### config.mk
export PLATFORM = ihp-sg13g2
export DESIGN_NAME = dm_abstract_ctl_flat
export DESIGN_NICKNAME = d
export VERILOG_FILES = /design/src/rtl/dm_abstract_ctl_pkg.sv /design/src/rtl/dm_abstract_ctl_if.sv /design/src/rtl/dm_abstract_ctl_cmderr.sv /design/src/rtl/dm_abstract_ctl.sv /design/src/flat_wrapper.sv
export SDC_FILE = /design/constraint.sdc
export NUM_CORES = 1
export LEC_CHECK = 0
export BUFFER_PORTS_ARGS = -buffer_cell sg13g2_buf_1
export CAP_MARGIN = 10
export CORE_UTILIZATION = 40
export CTS_CLUSTER_SIZE = 6
export DETAILED_ROUTE_END_ITERATION = 8
export PLACE_DENSITY_LB_ADDON = 0.1
export SYNTH_ARGS = -nofsm -noshare
export SYNTH_HDL_FRONTEND = slang
export SYNTH_SLANG_ARGS = --single-unit
### constraint.sdc
create_clock -name clk -period 1.4 [get_ports clk]
set_input_delay 0.14 -clock clk [delete_from_list [all_inputs] [get_ports clk]]
set_output_delay 0.14 -clock clk [all_outputs]
set_load 0.01 [all_outputs]
### src/rtl/dm_abstract_ctl_pkg.sv
// Shared definitions for the debug-module abstract-command controller:
// DMI register map, register field positions, cmderr codes, FSM states.
package dm_pkg;

  localparam logic [6:0] DMI_ADDR_DATA0      = 7'h04;
  localparam logic [6:0] DMI_ADDR_DMCONTROL  = 7'h10;
  localparam logic [6:0] DMI_ADDR_DMSTATUS   = 7'h11;
  localparam logic [6:0] DMI_ADDR_ABSTRACTCS = 7'h16;
  localparam logic [6:0] DMI_ADDR_COMMAND    = 7'h17;

  localparam int unsigned DMC_DMACTIVE  = 0;
  localparam int unsigned DMC_RESUMEREQ = 30;
  localparam int unsigned DMC_HALTREQ   = 31;

  localparam int unsigned DMS_VERSION_LSB   = 0;
  localparam int unsigned DMS_AUTHENTICATED = 7;
  localparam int unsigned DMS_ANYHALTED     = 8;
  localparam int unsigned DMS_ALLHALTED     = 9;
  localparam int unsigned DMS_ANYRESUMEACK  = 16;
  localparam int unsigned DMS_ALLRESUMEACK  = 17;
  localparam logic [3:0]  DMS_VERSION       = 4'd2;

  localparam int unsigned ACS_DATACOUNT_LSB   = 0;
  localparam int unsigned ACS_CMDERR_LSB      = 8;
  localparam int unsigned ACS_BUSY            = 12;
  localparam int unsigned ACS_PROGBUFSIZE_LSB = 24;
  localparam logic [3:0]  ACS_DATACOUNT       = 4'd1;
  localparam logic [4:0]  ACS_PROGBUFSIZE     = 5'd0;

  typedef enum logic [2:0] {
    CMDERR_NONE       = 3'd0,
    CMDERR_BUSY       = 3'd1,
    CMDERR_NOTSUP     = 3'd2,
    CMDERR_EXCEPTION  = 3'd3,
    CMDERR_HALTRESUME = 3'd4
  } cmderr_e;

  localparam logic [7:0] CMDTYPE_ACCESS_REG = 8'd0;
  localparam logic [7:0] CMDTYPE_ACCESS_MEM = 8'd2;

  typedef enum logic {
    ST_IDLE,
    ST_EXEC
  } abs_state_e;

  function automatic logic cmdtype_supported(input logic [7:0] cmdtype);
    return (cmdtype == CMDTYPE_ACCESS_REG) || (cmdtype == CMDTYPE_ACCESS_MEM);
  endfunction

endpackage

### src/rtl/dm_abstract_ctl_if.sv
// DMI access bus between the debug transport (master) and the debug module (slave).
interface dm_abstract_ctl_if #(
  parameter int DMI_AW = 7,
  parameter int XLEN   = 32
) ();
  logic              dmi_req;
  logic              dmi_wr;
  logic [DMI_AW-1:0] dmi_addr;
  logic [XLEN-1:0]   dmi_wdata;
  logic [XLEN-1:0]   dmi_rdata;
  logic              dmi_ack;

  modport master (
    output dmi_req, dmi_wr, dmi_addr, dmi_wdata,
    input  dmi_rdata, dmi_ack
  );

  modport slave (
    input  dmi_req, dmi_wr, dmi_addr, dmi_wdata,
    output dmi_rdata, dmi_ack
  );
endinterface

### src/rtl/dm_abstract_ctl_cmderr.sv
// cmderr register: the first error raised is sticky until cleared by W1C;
// core-side errors take priority over DMI-side errors in the same cycle.
module dm_cmderr_unit
  import dm_pkg::*;
(
  input  logic       clk,
  input  logic       rst_n,
  input  logic       clr,
  input  logic       core_err_v,
  input  logic [2:0] core_err,
  input  logic       dmi_err_v,
  input  logic [2:0] dmi_err,
  input  logic       w1c_en,
  input  logic [2:0] w1c_mask,
  output logic [2:0] cmderr
);

  // Sticky error capture; W1C only acts on an already-latched error.
  always_ff @(posedge clk or negedge rst_n) begin
    if (!rst_n) begin
      cmderr <= '0;
    end else if (clr) begin
      cmderr <= '0;
    end else if (cmderr == CMDERR_NONE) begin
      if (core_err_v)
        cmderr <= core_err;
      else if (dmi_err_v)
        cmderr <= dmi_err;
    end else if (w1c_en) begin
      cmderr <= cmderr & ~w1c_mask;
    end
  end

endmodule

### src/rtl/dm_abstract_ctl.sv
// Debug-module-side controller: decodes DMI register accesses, drives the
// core halt/resume requests and the abstract-command execution handshake.
module dm_abstract_ctl
  import dm_pkg::*;
#(
  parameter int DMI_AW = 7,
  parameter int XLEN   = 32
) (
  input  logic            clk,
  input  logic            rst_n,
  dm_abstract_ctl_if.slave dmi,
  output logic            halt_req,
  output logic            resume_req,
  output logic            exec,
  output logic [XLEN-1:0] command,
  output logic [XLEN-1:0] data0_out,
  input  logic            halted,
  input  logic            done,
  input  logic            write,
  input  logic [XLEN-1:0] data_in,
  input  logic            error
);

  abs_state_e      state;
  logic            dmactive;
  logic            resumeack;
  logic [2:0]      cmderr;
  logic            busy;
  logic            wr_req, rd_req;
  logic            hit_data0, hit_dmc, hit_dms, hit_acs, hit_cmd;
  logic            deact;
  logic            core_done, core_abort, cmd_start;
  logic            core_err_v, dmi_err_v;
  logic [2:0]      core_err, dmi_err;
  logic [7:0]      cmdtype;
  logic [XLEN-1:0] rd_val;

  assign busy       = (state == ST_EXEC);
  assign wr_req     = dmi.dmi_req & dmi.dmi_wr;
  assign rd_req     = dmi.dmi_req & ~dmi.dmi_wr;
  assign hit_data0  = (dmi.dmi_addr == DMI_AW'(DMI_ADDR_DATA0));
  assign hit_dmc    = (dmi.dmi_addr == DMI_AW'(DMI_ADDR_DMCONTROL));
  assign hit_dms    = (dmi.dmi_addr == DMI_AW'(DMI_ADDR_DMSTATUS));
  assign hit_acs    = (dmi.dmi_addr == DMI_AW'(DMI_ADDR_ABSTRACTCS));
  assign hit_cmd    = (dmi.dmi_addr == DMI_AW'(DMI_ADDR_COMMAND));
  assign deact      = wr_req & hit_dmc & ~dmi.dmi_wdata[DMC_DMACTIVE];
  assign core_done  = busy & done;
  assign core_abort = busy & ~done & ~halted;
  assign cmdtype    = dmi.dmi_wdata[31:24];

  // Error sources and command-accept decision for this cycle's access.
  always_comb begin
    core_err_v = 1'b0;
    core_err   = CMDERR_NONE;
    dmi_err_v  = 1'b0;
    dmi_err    = CMDERR_NONE;
    cmd_start  = 1'b0;
    if (core_done && error) begin
      core_err_v = 1'b1;
      core_err   = CMDERR_EXCEPTION;
    end else if (core_abort) begin
      core_err_v = 1'b1;
      core_err   = CMDERR_HALTRESUME;
    end
    if (wr_req && hit_cmd && (cmderr == CMDERR_NONE)) begin
      dmi_err_v = 1'b1;
      if (busy)
        dmi_err = CMDERR_BUSY;
      else if (!cmdtype_supported(cmdtype))
        dmi_err = CMDERR_NOTSUP;
      else if (!halted)
        dmi_err = CMDERR_HALTRESUME;
      else begin
        dmi_err_v = 1'b0;
        cmd_start = 1'b1;
      end
    end
    if (dmi.dmi_req && hit_data0 && busy) begin
      dmi_err_v = 1'b1;
      dmi_err   = CMDERR_BUSY;
    end
  end

  // Read data for the register addressed this cycle.
  always_comb begin
    rd_val = '0;
    if (hit_data0) begin
      rd_val = data0_out;
    end else if (hit_dmc) begin
      rd_val[DMC_HALTREQ]  = halt_req;
      rd_val[DMC_DMACTIVE] = dmactive;
    end else if (hit_dms) begin
      rd_val[DMS_ALLRESUMEACK]         = resumeack;
      rd_val[DMS_ANYRESUMEACK]         = resumeack;
      rd_val[DMS_ALLHALTED]            = halted;
      rd_val[DMS_ANYHALTED]            = halted;
      rd_val[DMS_AUTHENTICATED]        = 1'b1;
      rd_val[DMS_VERSION_LSB +: 4]     = DMS_VERSION;
    end else if (hit_acs) begin
      rd_val[ACS_PROGBUFSIZE_LSB +: 5] = ACS_PROGBUFSIZE;
      rd_val[ACS_BUSY]                 = busy;
      rd_val[ACS_CMDERR_LSB +: 3]      = cmderr;
      rd_val[ACS_DATACOUNT_LSB +: 4]   = ACS_DATACOUNT;
    end
  end

  dm_cmderr_unit u_cmderr (
    .clk        (clk),
    .rst_n      (rst_n),
    .clr        (deact),
    .core_err_v (core_err_v),
    .core_err   (core_err),
    .dmi_err_v  (dmi_err_v),
    .dmi_err    (dmi_err),
    .w1c_en     (wr_req & hit_acs),
    .w1c_mask   (dmi.dmi_wdata[ACS_CMDERR_LSB +: 3]),
    .cmderr     (cmderr)
  );

  // DMI response, run-control latches and abstract-command FSM.
  always_ff @(posedge clk or negedge rst_n) begin
    if (!rst_n) begin
      dmi.dmi_ack   <= 1'b0;
      dmi.dmi_rdata <= '0;
      state         <= ST_IDLE;
      dmactive      <= 1'b0;
      halt_req      <= 1'b0;
      resume_req    <= 1'b0;
      resumeack     <= 1'b0;
      exec          <= 1'b0;
      command       <= '0;
      data0_out     <= '0;
    end else begin
      dmi.dmi_ack   <= dmi.dmi_req;
      dmi.dmi_rdata <= rd_req ? rd_val : '0;
      if (deact) begin
        // dmactive=0 behaves as a synchronous reset of everything else;
        // a done arriving afterwards finds the FSM idle and is dropped.
        state      <= ST_IDLE;
        dmactive   <= 1'b0;
        halt_req   <= 1'b0;
        resume_req <= 1'b0;
        resumeack  <= 1'b0;
        exec       <= 1'b0;
        command    <= '0;
        data0_out  <= '0;
      end else begin
        if (resume_req && !halted) begin
          resume_req <= 1'b0;
          resumeack  <= 1'b1;
        end
        if (wr_req && hit_dmc) begin
          dmactive <= 1'b1;
          halt_req <= dmi.dmi_wdata[DMC_HALTREQ];
          if (dmi.dmi_wdata[DMC_RESUMEREQ] && !dmi.dmi_wdata[DMC_HALTREQ] && halted) begin
            resume_req <= 1'b1;
            resumeack  <= 1'b0;
          end
        end
        if (core_done && write)
          data0_out <= data_in;
        else if (wr_req && hit_data0 && !busy)
          data0_out <= dmi.dmi_wdata;
        case (state)
          ST_IDLE: begin
            if (cmd_start) begin
              command <= dmi.dmi_wdata;
              state   <= ST_EXEC;
              exec    <= 1'b1;
            end
          end
          ST_EXEC: begin
            if (done || !halted) begin
              state <= ST_IDLE;
              exec  <= 1'b0;
            end
          end
          default: begin
            state <= ST_IDLE;
            exec  <= 1'b0;
          end
        endcase
      end
    end
  end

endmodule
### src/flat_wrapper.sv
// flat-port wrapper written by rule: the top's interface ports become plain ports
module dm_abstract_ctl_flat import dm_pkg::*;
#(
  parameter int DMI_AW = 7,
  parameter int XLEN   = 32
)
  (clk, rst_n, halt_req, resume_req, exec, command, data0_out, halted, done, write, data_in, error, dmi_dmi_req, dmi_dmi_wr, dmi_dmi_addr, dmi_dmi_wdata, dmi_dmi_rdata, dmi_dmi_ack);
  dm_abstract_ctl_if #(.DMI_AW(DMI_AW), .XLEN(XLEN)) dmi_i ();
  input  logic clk;
  input  logic rst_n;
  output logic halt_req;
  output logic resume_req;
  output logic exec;
  output logic [XLEN-1:0] command;
  output logic [XLEN-1:0] data0_out;
  input  logic halted;
  input  logic done;
  input  logic write;
  input  logic [XLEN-1:0] data_in;
  input  logic error;
  input wire logic [$bits(dmi_i.dmi_req)-1:0] dmi_dmi_req;
  input wire logic [$bits(dmi_i.dmi_wr)-1:0] dmi_dmi_wr;
  input wire logic [$bits(dmi_i.dmi_addr)-1:0] dmi_dmi_addr;
  input wire logic [$bits(dmi_i.dmi_wdata)-1:0] dmi_dmi_wdata;
  output wire logic [$bits(dmi_i.dmi_rdata)-1:0] dmi_dmi_rdata;
  output wire logic [$bits(dmi_i.dmi_ack)-1:0] dmi_dmi_ack;
  assign dmi_i.dmi_req = dmi_dmi_req;
  assign dmi_i.dmi_wr = dmi_dmi_wr;
  assign dmi_i.dmi_addr = dmi_dmi_addr;
  assign dmi_i.dmi_wdata = dmi_dmi_wdata;
  assign dmi_dmi_rdata = dmi_i.dmi_rdata;
  assign dmi_dmi_ack = dmi_i.dmi_ack;
  dm_abstract_ctl #(.DMI_AW(DMI_AW), .XLEN(XLEN)) u_core (.clk(clk), .rst_n(rst_n), .dmi(dmi_i), .halt_req(halt_req), .resume_req(resume_req), .exec(exec), .command(command), .data0_out(data0_out), .halted(halted), .done(done), .write(write), .data_in(data_in), .error(error));
endmodule
==> results of run 1 <==
==> placed cells by master (no fill, tap or decap), drive strengths merged, types with 5 or more instances in the layout <==
cell type,count
nand2,37
inv,15
a21oi,67
nand3,6
a21o,33
dfrbpq,106
and2,57
buf,278
nor4,6
nand2b,33
nor3,42
nor2,21
a22oi,5
o21ai,5
==> report_power, final <==
group,switching (W),total (W),internal [W]
clock,0.000873,0.00260,0.00172
combinational,0.000159,0.000276,0.000116
sequential,0.0000362,0.00422,0.00419
==> kinds of logic after synthesis <==
kind of cell	share of synthesized area (%)
and+or+nand+nor	23.5
AOI/OAI and AO/OA	14.3
DFF	57.8
buffers and inverters	4.42
==> worst register-to-register path, delay by kind of cell, from the launching register on <==
family	cells	stage delay, ns
buf+inv	3	0.35
simple gates	4	0.51
flops	1	0.25
compound gates	1	0.05
==> registers in the layout, summed over array words and instances (netlist names) <==
signal                  flops
u_core.command             32
u_core.dmi.dmi_rdata       32
u_core.u_cmderr.cmderr      3
u_core.dmactive             1
u_core.busy                 1
u_core.exec                 1
u_core.dmi.dmi_ack          1
u_core.resume_req           1
u_core.resumeack            1
u_core.halt_req             1
u_core.data0_out           32
==> synthesized netlist by cell type, types with 4 or more instances <==
cell type,n
a21o_1,33
a21oi_1,43
a21oi_2,24
a22oi_1,5
and2_1,57
buf_1,19
buf_2,6
buf_8,6
dfrbpq_1,106
inv_1,9
nand2_1,13
nand2_2,24
nand2b_1,33
nand3_1,6
nor2_1,19
nor3_1,38
nor3_2,4
nor4_2,4
o21ai_1,5
==> what timing repair did <==
item	4_1_cts	5_1_grt
setup buffers	0	0
gates resized for setup	0	0
hold buffers	1	0
hold endpoints to repair	1	0
==> area by class of cell <==
class                      count  area [um2]  share of cell area [%]
sequential                   106        5190                    44.9
clock inverter                 6        32.7                   0.283
multi-input combinational    331        3390                    29.4
inverter                       9        49.0                   0.424
clock buffer                  17         749                    6.48
timing repair buffer         262        2140                    18.5
==> layer usage <==
metal   up-vias  global-route usage (%)
Metal4        0                       0
Metal3       48                    13.4
Metal2     1816                    21.2
Metal5        -                       0
Metal1     2227                       -
==> worst paths after layout <==
check,cells past startpoint,end,slack (ns),from
max,8,u_core.command[5]$_DFFE_PN0P_,0.14,u_core.busy$_DFF_PN0_
min,3,u_core.command[14]$_DFFE_PN0P_,0.02,dmi_dmi_wdata[14]
max reg2reg,8,u_core.command[5]$_DFFE_PN0P_,0.14,u_core.busy$_DFF_PN0_
min reg2reg,1,u_core.command[31]$_DFFE_PN0P_,0.27,u_core.command[31]$_DFFE_PN0P_
max in group asynchronous,3,u_core.command[27]$_DFFE_PN0P_,0.76,rst_n
min in group asynchronous,2,u_core.command[23]$_DFFE_PN0P_,0.31,rst_n
==> per-stage QoR <==
| stage | total power (W) | setup slack (ns) |
|---|---|---|
| after floorplan | 0.00434 | 0.223 |
| after global placement | 0.00454 | 0.0553 |
| after detailed placement | 0.00454 | 0.00592 |
| after CTS | 0.00715 | 0.121 |
| after global routing | 0.00729 | 0.0112 |
| final | 0.00710 | 0.135 |
==> results.toml, run 1 <==
[cells_and_area]
diodes = 0
fin_area_mm2 = 0.0116
drive_above_1_share_pct = 14.1
final_nets = 806
syn2layout_area_growth_pct = 28.7
fill_cells = 1253
layoutNonFillerInstCount = 731
final_util_pct = 52.5

[pwr]
ir_drop_mv = 17.6
power.density_mw_per_mm2 = 614
leakage_nw = 721

[placed_design]
dp_hpwl_mm = 17.3
dp_cells = 707
portBuffers = 178
dpl_cell_area_mm2 = 0.0108
place_congestion = 0.532

[worst_setup_path]
cp.arrival_ns = 1.45
required_ns = 1.58
crit_family = "simple AND/OR/NAND/NOR gates"
crit_slowest_cell = "dfrbpq_1"
cp_cell_sequence = "nor4_2 > nand3_1 > nor3_2 > buf_8 > buf_2 > buf_8 > nand2b_1 > a21oi_2"
endpoint_kind = "flip-flop"
worst-path-buf-inv = 3
critPathMaxFanout = 8
slowest_delay_ns = 0.25
worst_path_most_repeated_cell = "buf_8"
startpoint_type = "flip-flop"
critPathKind = "flip-flop to flip-flop"

[timing]
rsz0062_at_grt = "false"
hold_ws_ns = 0.0212
relSlewSlack_pct = 90.5
final-setup-viol-count = 0
hold_violations = 0
clock.fmax_ghz = 0.791
slew_violations = 0
period_share_pct = 90.3
finalSetupTns_ns = 0
fin_skew_ns = 0.00409
drv_fanout = 1
tightest_slew_ns = 0.239
finalCriticalPeriod_ns = 1.26

[grt]
track_usage_pct = 8.46
gr-total-overflow = 0
grt_pass1_vias = 4480
grt_max_degree = 17
antenna_found_initial = 0
grt_pass1_wl_mm = 31.9

[run]
max_cap_viol_count = 0

[die]
dieArea_mm2 = 0.0342
io_pins = 179
start_util_pct = 40.8
coreArea_mm2 = 0.0220
row_count = 39
die_height_um = 185
taps = 0
die_w_um = 185

[synth]
syn-num-nets = 557
synth_area_mm2 = 0.00898
netlist.area_leader.share_pct = 57.8
synth_seq_cells = 106
synth_top_area_cell = "dfrbpq_1"
yosys_warnings = 1
yosys-top-cells-area = "dfrbpq_1 58%, and2_1 5.8%, a21o_1 4.7%, a21oi_1 4.3%, a21oi_2 3.9%"
synth_seq_area_share_pct = 57.8
syn_area_per_cell_um2 = 18.8
synth_top_flop_cell = "dfrbpq_1"
synth.distinct_cells = 32
synth_cells = 478

[cts]
cts_htree_levels = 4
cts_tree = "built"
cts_sinks = 106
clkTransAtPathRegs_ns = 0.03
cts_buffers = 17
clockRootBuffer = "buf_8"
clockBufferDepth = 2
clock_latency_ns = 0.30

[status]
outcome = "finished with violations"
violations = "fanout limit"

[route]
wire_per_inst_um = 28.8
top_layer_used = "Metal4"
wl_metal3_mm = 9.38
drc = 0
drt_pass1_iterations = 4
wl_metal4_um = 187
via_count = 4091
vias_per_cell = 5.60
drtAntennaViolNets = 0
wirelength_mm = 21.0
wl_metal2_mm = 11.5
drt_iter0_markers = 191

[worst_hold_path]
hold_class = "input port to flip-flop"
(Power assumes the default switching activity.)
==> inputs of run 2 (changes only) <==
SYNTH_HIERARCHICAL = 1   (was unset)
==> results.toml, run 2 <==
[status]
outcome = "finished with violations"
violations = "fanout limit"

[cts]
cts_buffers = 17
cts_htree_levels = 4
clock_latency_ns = 0.30
cts_sinks = 106
clkTransAtPathRegs_ns = 0.03
clockBufferDepth = 2
cts_setup_buffers = 0
clockRootBuffer = "buf_8"
cts_tree = "built"

[cells_and_area]
syn2layout_area_growth_pct = 27.0
layout_commonest_cell = "buf_1"
fill_cells = 1249
final_nets = 781
diodes = 0
layout_common_cells = "231 x buf_1, 106 x dfrbpq_1, 42 x nor2_1, 38 x nand2b_1, 37 x o21ai_1"
regArea_mm2 = 0.00519
drive_above_1_share_pct = 8.22
fin_area_mm2 = 0.0115
layoutNonFillerInstCount = 706
multi_input_area_mm2 = 0.00331
top_regs = "u_core/command (32), u_core/data0_out (32), u_core/dmi.dmi_rdata (32)"

[worst_setup_path]
startpoint_type = "input port"
required_ns = 1.58
cp_cell_sequence = "dlygate4sd3_1 > buf_1 > buf_1 > nand2_1 > buf_1 > nor4_2 > nand2_2 > and3_1"
critPathMaxFanout = 7
critPathKind = "input port to flip-flop"
worst_path_most_repeated_cell = "buf_1"
r2r_slack_ns = 0.11
endpoint_kind = "flip-flop"
slowest_delay_ns = 0.35
crit_slowest_cell = "dlygate4sd3_1"
cp.arrival_ns = 1.49

[timing]
finalSetupTns_ns = 0
final-setup-viol-count = 0
slew_violations = 0
hold_violations = 0
rsz0062_at_grt = "false"
clock.fmax_ghz = 0.768
hold_ws_ns = 0.0354
fin_skew_ns = 0.00399
tightest_slew_ns = 0.285
drv_fanout = 1
period_share_pct = 93.0
finalCriticalPeriod_ns = 1.30
relSlewSlack_pct = 88.6

[synth]
yosys-top-cells-area = "dfrbpq_1 58%, a221oi_1 5.5%, mux2_1 5.0%, nand2b_1 3.8%, o21ai_1 3.7%"
synth_seq_area_share_pct = 57.5
synth_cells = 454
yosys-top-cells-count = "106 x dfrbpq_1, 42 x nor2_1, 38 x nand2b_1"
synth.distinct_cells = 30
synth_most_common_cell = "dfrbpq_1"
synth_area_mm2 = 0.00903
synth_top_flop_cell = "dfrbpq_1"
yosys_warnings = 5
synth_seq_cells = 106
netlist.area_leader.share_pct = 57.5
synth_top_area_cell = "dfrbpq_1"
syn_area_per_cell_um2 = 19.9
syn-num-nets = 533

[worst_hold_path]
hold_class = "input port to flip-flop"

[route]
wl_metal4_um = 463
wirelength_mm = 21.8
drt_iter0_markers = 184
drc = 0
drtAntennaViolNets = 0
wire_per_inst_um = 30.9
drt_pass1_iterations = 4
via_count = 4197
vias_per_cell = 5.94
wl_metal3_mm = 10.3
wl_metal2_mm = 11.0

[die]
io_pins = 179
taps = 0
coreArea_mm2 = 0.0221
die_w_um = 185
start_util_pct = 40.9
row_count = 39
dieArea_mm2 = 0.0343
die_height_um = 185

[placed_design]
dpl_cell_area_mm2 = 0.0106
dp_hpwl_mm = 17.8
dp_cells = 682
place_congestion = 0.565
portBuffers = 178

[grt]
antenna_found_initial = 0
gr-total-overflow = 0
grt_pass1_wl_mm = 32.9
grt_pass1_vias = 4547
grt_max_degree = 17
track_usage_pct = 8.73

[pwr]
ir_drop_mv = 8.37
total_power_w = 0.00715
power.density_mw_per_mm2 = 624
leakage_nw = 731

[run]
max_cap_viol_count = 0
-- run 2: worst paths after layout --
| kind | start | end | cells past startpoint |
|---|---|---|---|
| setup / recovery | dmi_dmi_req | u_core/command[28]$_DFFE_PN0P_ | 8 |
| hold / removal | data_in[0] | u_core/data0_out[0]$_DFFE_PN0P_ | 3 |
| setup reg to reg | u_core/busy$_DFF_PN0_ | u_core/data0_out[19]$_DFFE_PN0P_ | 7 |
| hold reg to reg | u_core/command[31]$_DFFE_PN0P_ | u_core/command[31]$_DFFE_PN0P_ | 1 |
| max in group asynchronous | rst_n | u_core/command[29]$_DFFE_PN0P_ | 3 |
| min in group asynchronous | rst_n | u_core/data0_out[28]$_DFFE_PN0P_ | 1 |
-- run 2: area by class of cell --
cell class              instances  share of cell area (%)
flip-flops and latches        106                    45.3
multi-input cells             308                    28.9
repair buffers                262                    18.7
clock buffers                  17                    6.54
inverters                       7                   0.332
clock inverters                 6                   0.285
-- run 2: worst max-delay path, delay by kind of cell --
kind / cells / cell delay, ns
buffers and inverters: 4 / 0.71
AND/OR/NAND/NOR: 4 / 0.64
-- run 2: routing by layer --
layer / global-route usage, % / up-vias / part of all wire (%)
Metal1: - / 2190 / -
Metal2: 20.7 / 1937 / 50
Metal3: 14.8 / 70 / 47
Metal4: 0 / 0 / 2.1
Metal5: 0 / - / 0
-- run 2: what timing repair did --
item / 4_1_cts / 5_1_grt
gates resized for setup: 0 / 3
endpoints found under the hold margin: 1 / 0
hold buffers: 1 / 0
setup endpoints to repair: 0 / 6
-- run 2: power breakdown --
part / internal [W] / switching [W]
clock network: 0.00172 / 0.000874
logic: 0.000142 / 0.000170
registers: 0.00419 / 0.0000436
total: 0.00606 / 0.00109
-- run 2: cell families after synthesis --
group	Yosys count	synth area share, %
compound gates	88	11.0
simple gates	195	20.5
mux	25	5.03
buf+inv	40	5.95
flops	106	57.5
-- run 2: metrics by stage --
step                      setup slack, ns  util [%]
final                              0.0974      51.9
after global routing              0.00478      51.9
after CTS                          0.0992      51.8
after detailed placement           0.0340      48.2
after global placement             0.0340      48.2
after floorplan                     0.277         -
==> inputs of run 3 (changes only) <==
ABC_AREA = 1   (was unset)
==> results.toml, run 3 <==
[timing]
finalCriticalPeriod_ns = 1.29
clock.fmax_ghz = 0.778
tightest_slew_ns = 0.265
worst_slack_ns = 0.114
drv_fanout = 1
hold_violations = 0
relSlewSlack_pct = 89.4
rsz0062_at_grt = "false"
slew_violations = 0
hold_ws_ns = 0.0129
finalSetupTns_ns = 0
final-setup-viol-count = 0
fin_skew_ns = 0.00250
period_share_pct = 91.9

[route]
drt_pass1_iterations = 4
wirelength_mm = 22.5
drt_iter0_markers = 155
via_count = 4341
drc = 0
wire_per_inst_um = 28.5
vias_per_cell = 5.50
drtAntennaViolNets = 0

[placed_design]
place_congestion = 0.577
dp_cells = 761
dp_hpwl_mm = 18.5
place_ws_ns = 0.0141
portBuffers = 178

[grt]
gr-total-overflow = 0
grt_pass1_vias = 4673
track_usage_pct = 8.67
grt_pass1_wl_mm = 34.3
antenna_found_initial = 0
grt_max_degree = 17

[worst_setup_path]
r2r_end = "u_core/data0_out[24]$_DFFE_PN0P_"
endpoint_kind = "flip-flop"
r2r_start = "u_core/busy$_DFF_PN0_"
cp_cell_sequence = "inv_1 > nand2_1 > o21ai_1 > buf_2 > buf_1 > nand3_1 > nand2_2"
crit_cells = 7
startpoint_type = "flip-flop"
required_ns = 1.58
crit_family = "buffers and inverters"
startpoint = "u_core/busy$_DFF_PN0_"
crit_slowest_cell = "dfrbpq_1"
slowest_delay_ns = 0.22
critPathMaxFanout = 8
critPathKind = "flip-flop to flip-flop"
r2r_slack_ns = 0.11
cp.arrival_ns = 1.47
worst-path-buf-inv = 3
reg2reg_depth = 7

[die]
start_util_pct = 40.6
row_count = 40
die_w_um = 188
die_height_um = 188
taps = 0
coreArea_mm2 = 0.0231
dieArea_mm2 = 0.0354
io_pins = 179

[cells_and_area]
layout_commonest_cell = "buf_1"
top_regs = "u_core/command (32), u_core/data0_out (32), u_core/dmi.dmi_rdata (32)"
layout_common_cells = "231 x buf_1, 106 x dfrbpq_1, 91 x nand2_1, 74 x nand3_1, 65 x nand2_2"
layoutNonFillerInstCount = 789
diodes = 0
final_util_pct = 50.8
drive_above_1_share_pct = 14.6
fill_cells = 1347
syn2layout_area_growth_pct = 25.1
final_nets = 864

[worst_hold_path]
whs_path_depth = 3
min_to = "u_core/command[22]$_DFFE_PN0P_"
hp-start = "dmi_dmi_wdata[22]"
hold_class = "input port to flip-flop"

[cts]
clockBufferDepth = 2
cts_sinks = 106
cts_htree_levels = 4
clockRootBuffer = "buf_8"
clkTransAtPathRegs_ns = 0.03
cts_setup_buffers = 0
cts_buffers = 17
cts_resized = 0
cts_tree = "built"
clock_latency_ns = 0.30

[pwr]
power.density_mw_per_mm2 = 610
leakage_nw = 774
ir_drop_mv = 7.34

[synth]
syn_area_per_cell_um2 = 17.3
yosys_warnings = 5
synth_top_area_cell = "dfrbpq_1"
synth_seq_cells = 106
synth_seq_area_share_pct = 55.4
netlist.area_leader.share_pct = 55.4
yosys-top-cells-area = "dfrbpq_1 55%, nand2_2 7.5%, nand3_1 7.2%, nand2_1 7.0%, mux2_1 5.8%"
synth_cells = 542
synth_most_common_cell = "dfrbpq_1"
syn-num-nets = 621
synth.distinct_cells = 24
yosys-top-cells-count = "106 x dfrbpq_1, 91 x nand2_1, 74 x nand3_1"
synth_area_mm2 = 0.00938
synth_top_flop_cell = "dfrbpq_1"

[status]
outcome = "finished with violations"
violations = "fanout limit"

[run]
max_cap_viol_count = 0
-- run 3: cell count changes after synthesis, sizes merged, moves of 22 or more --
| cell | before | now |
|---|---|---|
| nand3 | 10 | 74 |
| nand2b | 38 | 6 |
| inv | 7 | 45 |
| and2 | 22 | 0 |
| a221oi | 34 | 0 |
| o21ai | 37 | 7 |
| nand2 | 13 | 156 |
-- run 3: power breakdown --
part | internal (W) | total [W] | switching (W)
combinational | 0.000136 | 0.000315 | 0.000179
clock | 0.00172 | 0.00260 | 0.000873
sequential | 0.00419 | 0.00423 | 0.0000467
-- run 3: logic make-up (layout without fill, tap and decap cells) --
kind of cell    after synthesis  in the layout  share of synthesized area (%)
simple gates                306            306                           29.2
flops                       106            106                           55.4
buf+inv                      77            324                           7.28
mux                          30             30                           5.81
compound gates               23             23                           2.30
-- run 3: worst max-delay path by stage --
| stage | endpoint | slack [ns] |
|---|---|---|
| after floorplan | u_core/u_cmderr/cmderr[0]$_DFFE_PN0P_ | 0.30 |
| after global placement | u_core/command[5]$_DFFE_PN0P_ | 0.06 |
| after detailed placement | u_core/data0_out[26]$_DFFE_PN0P_ | 0.01 |
| after CTS | u_core/data0_out[26]$_DFFE_PN0P_ | 0.13 |
| after global routing | u_core/data0_out[29]$_DFFE_PN0P_ | 0.005 |
| final | u_core/data0_out[24]$_DFFE_PN0P_ | 0.11 |
-- run 3: stage by stage --
stage	total power (W)	cell area, um2
floorplan	0.00439	9380
global placement	0.00458	10900
detailed placement	0.00459	10900
CTS	0.00720	11700
global route	0.00736	11700
finish	0.00715	11700
-- run 3: timing repair --
item	CTS	global route
endpoints found under the setup margin	0	0
hold endpoints to repair	3	2
hold buffers	3	2
-- run 3: cell type report --
type	instances	area, um2	share of cell area [%]
clock buffers	17	749	6.39
clock inverters	6	32.7	0.279
inverters	45	263	2.24
multi-input cells	359	3500	29.9
flip-flops and latches	106	5190	44.3
repair buffers	256	1990	16.9
-- run 3: per-layer routing --
layer	up-vias	share of wire [%]	wire length, um	global-route usage, %
Metal1	2334	-	-	-
Metal3	24	45	10100	14.0
Metal5	-	0	0	0
Metal4	0	0.89	199	0
Metal2	1983	54	12100	21.5
-- run 3: worst register-to-register path, stage delays in order (launching register included) --
cell	delay [ns]
dfrbpq_1	0.22
inv_1	0.10
nand2_1	0.08
o21ai_1	0.22
buf_2	0.18
buf_1	0.18
nand3_1	0.14
nand2_2	0.05
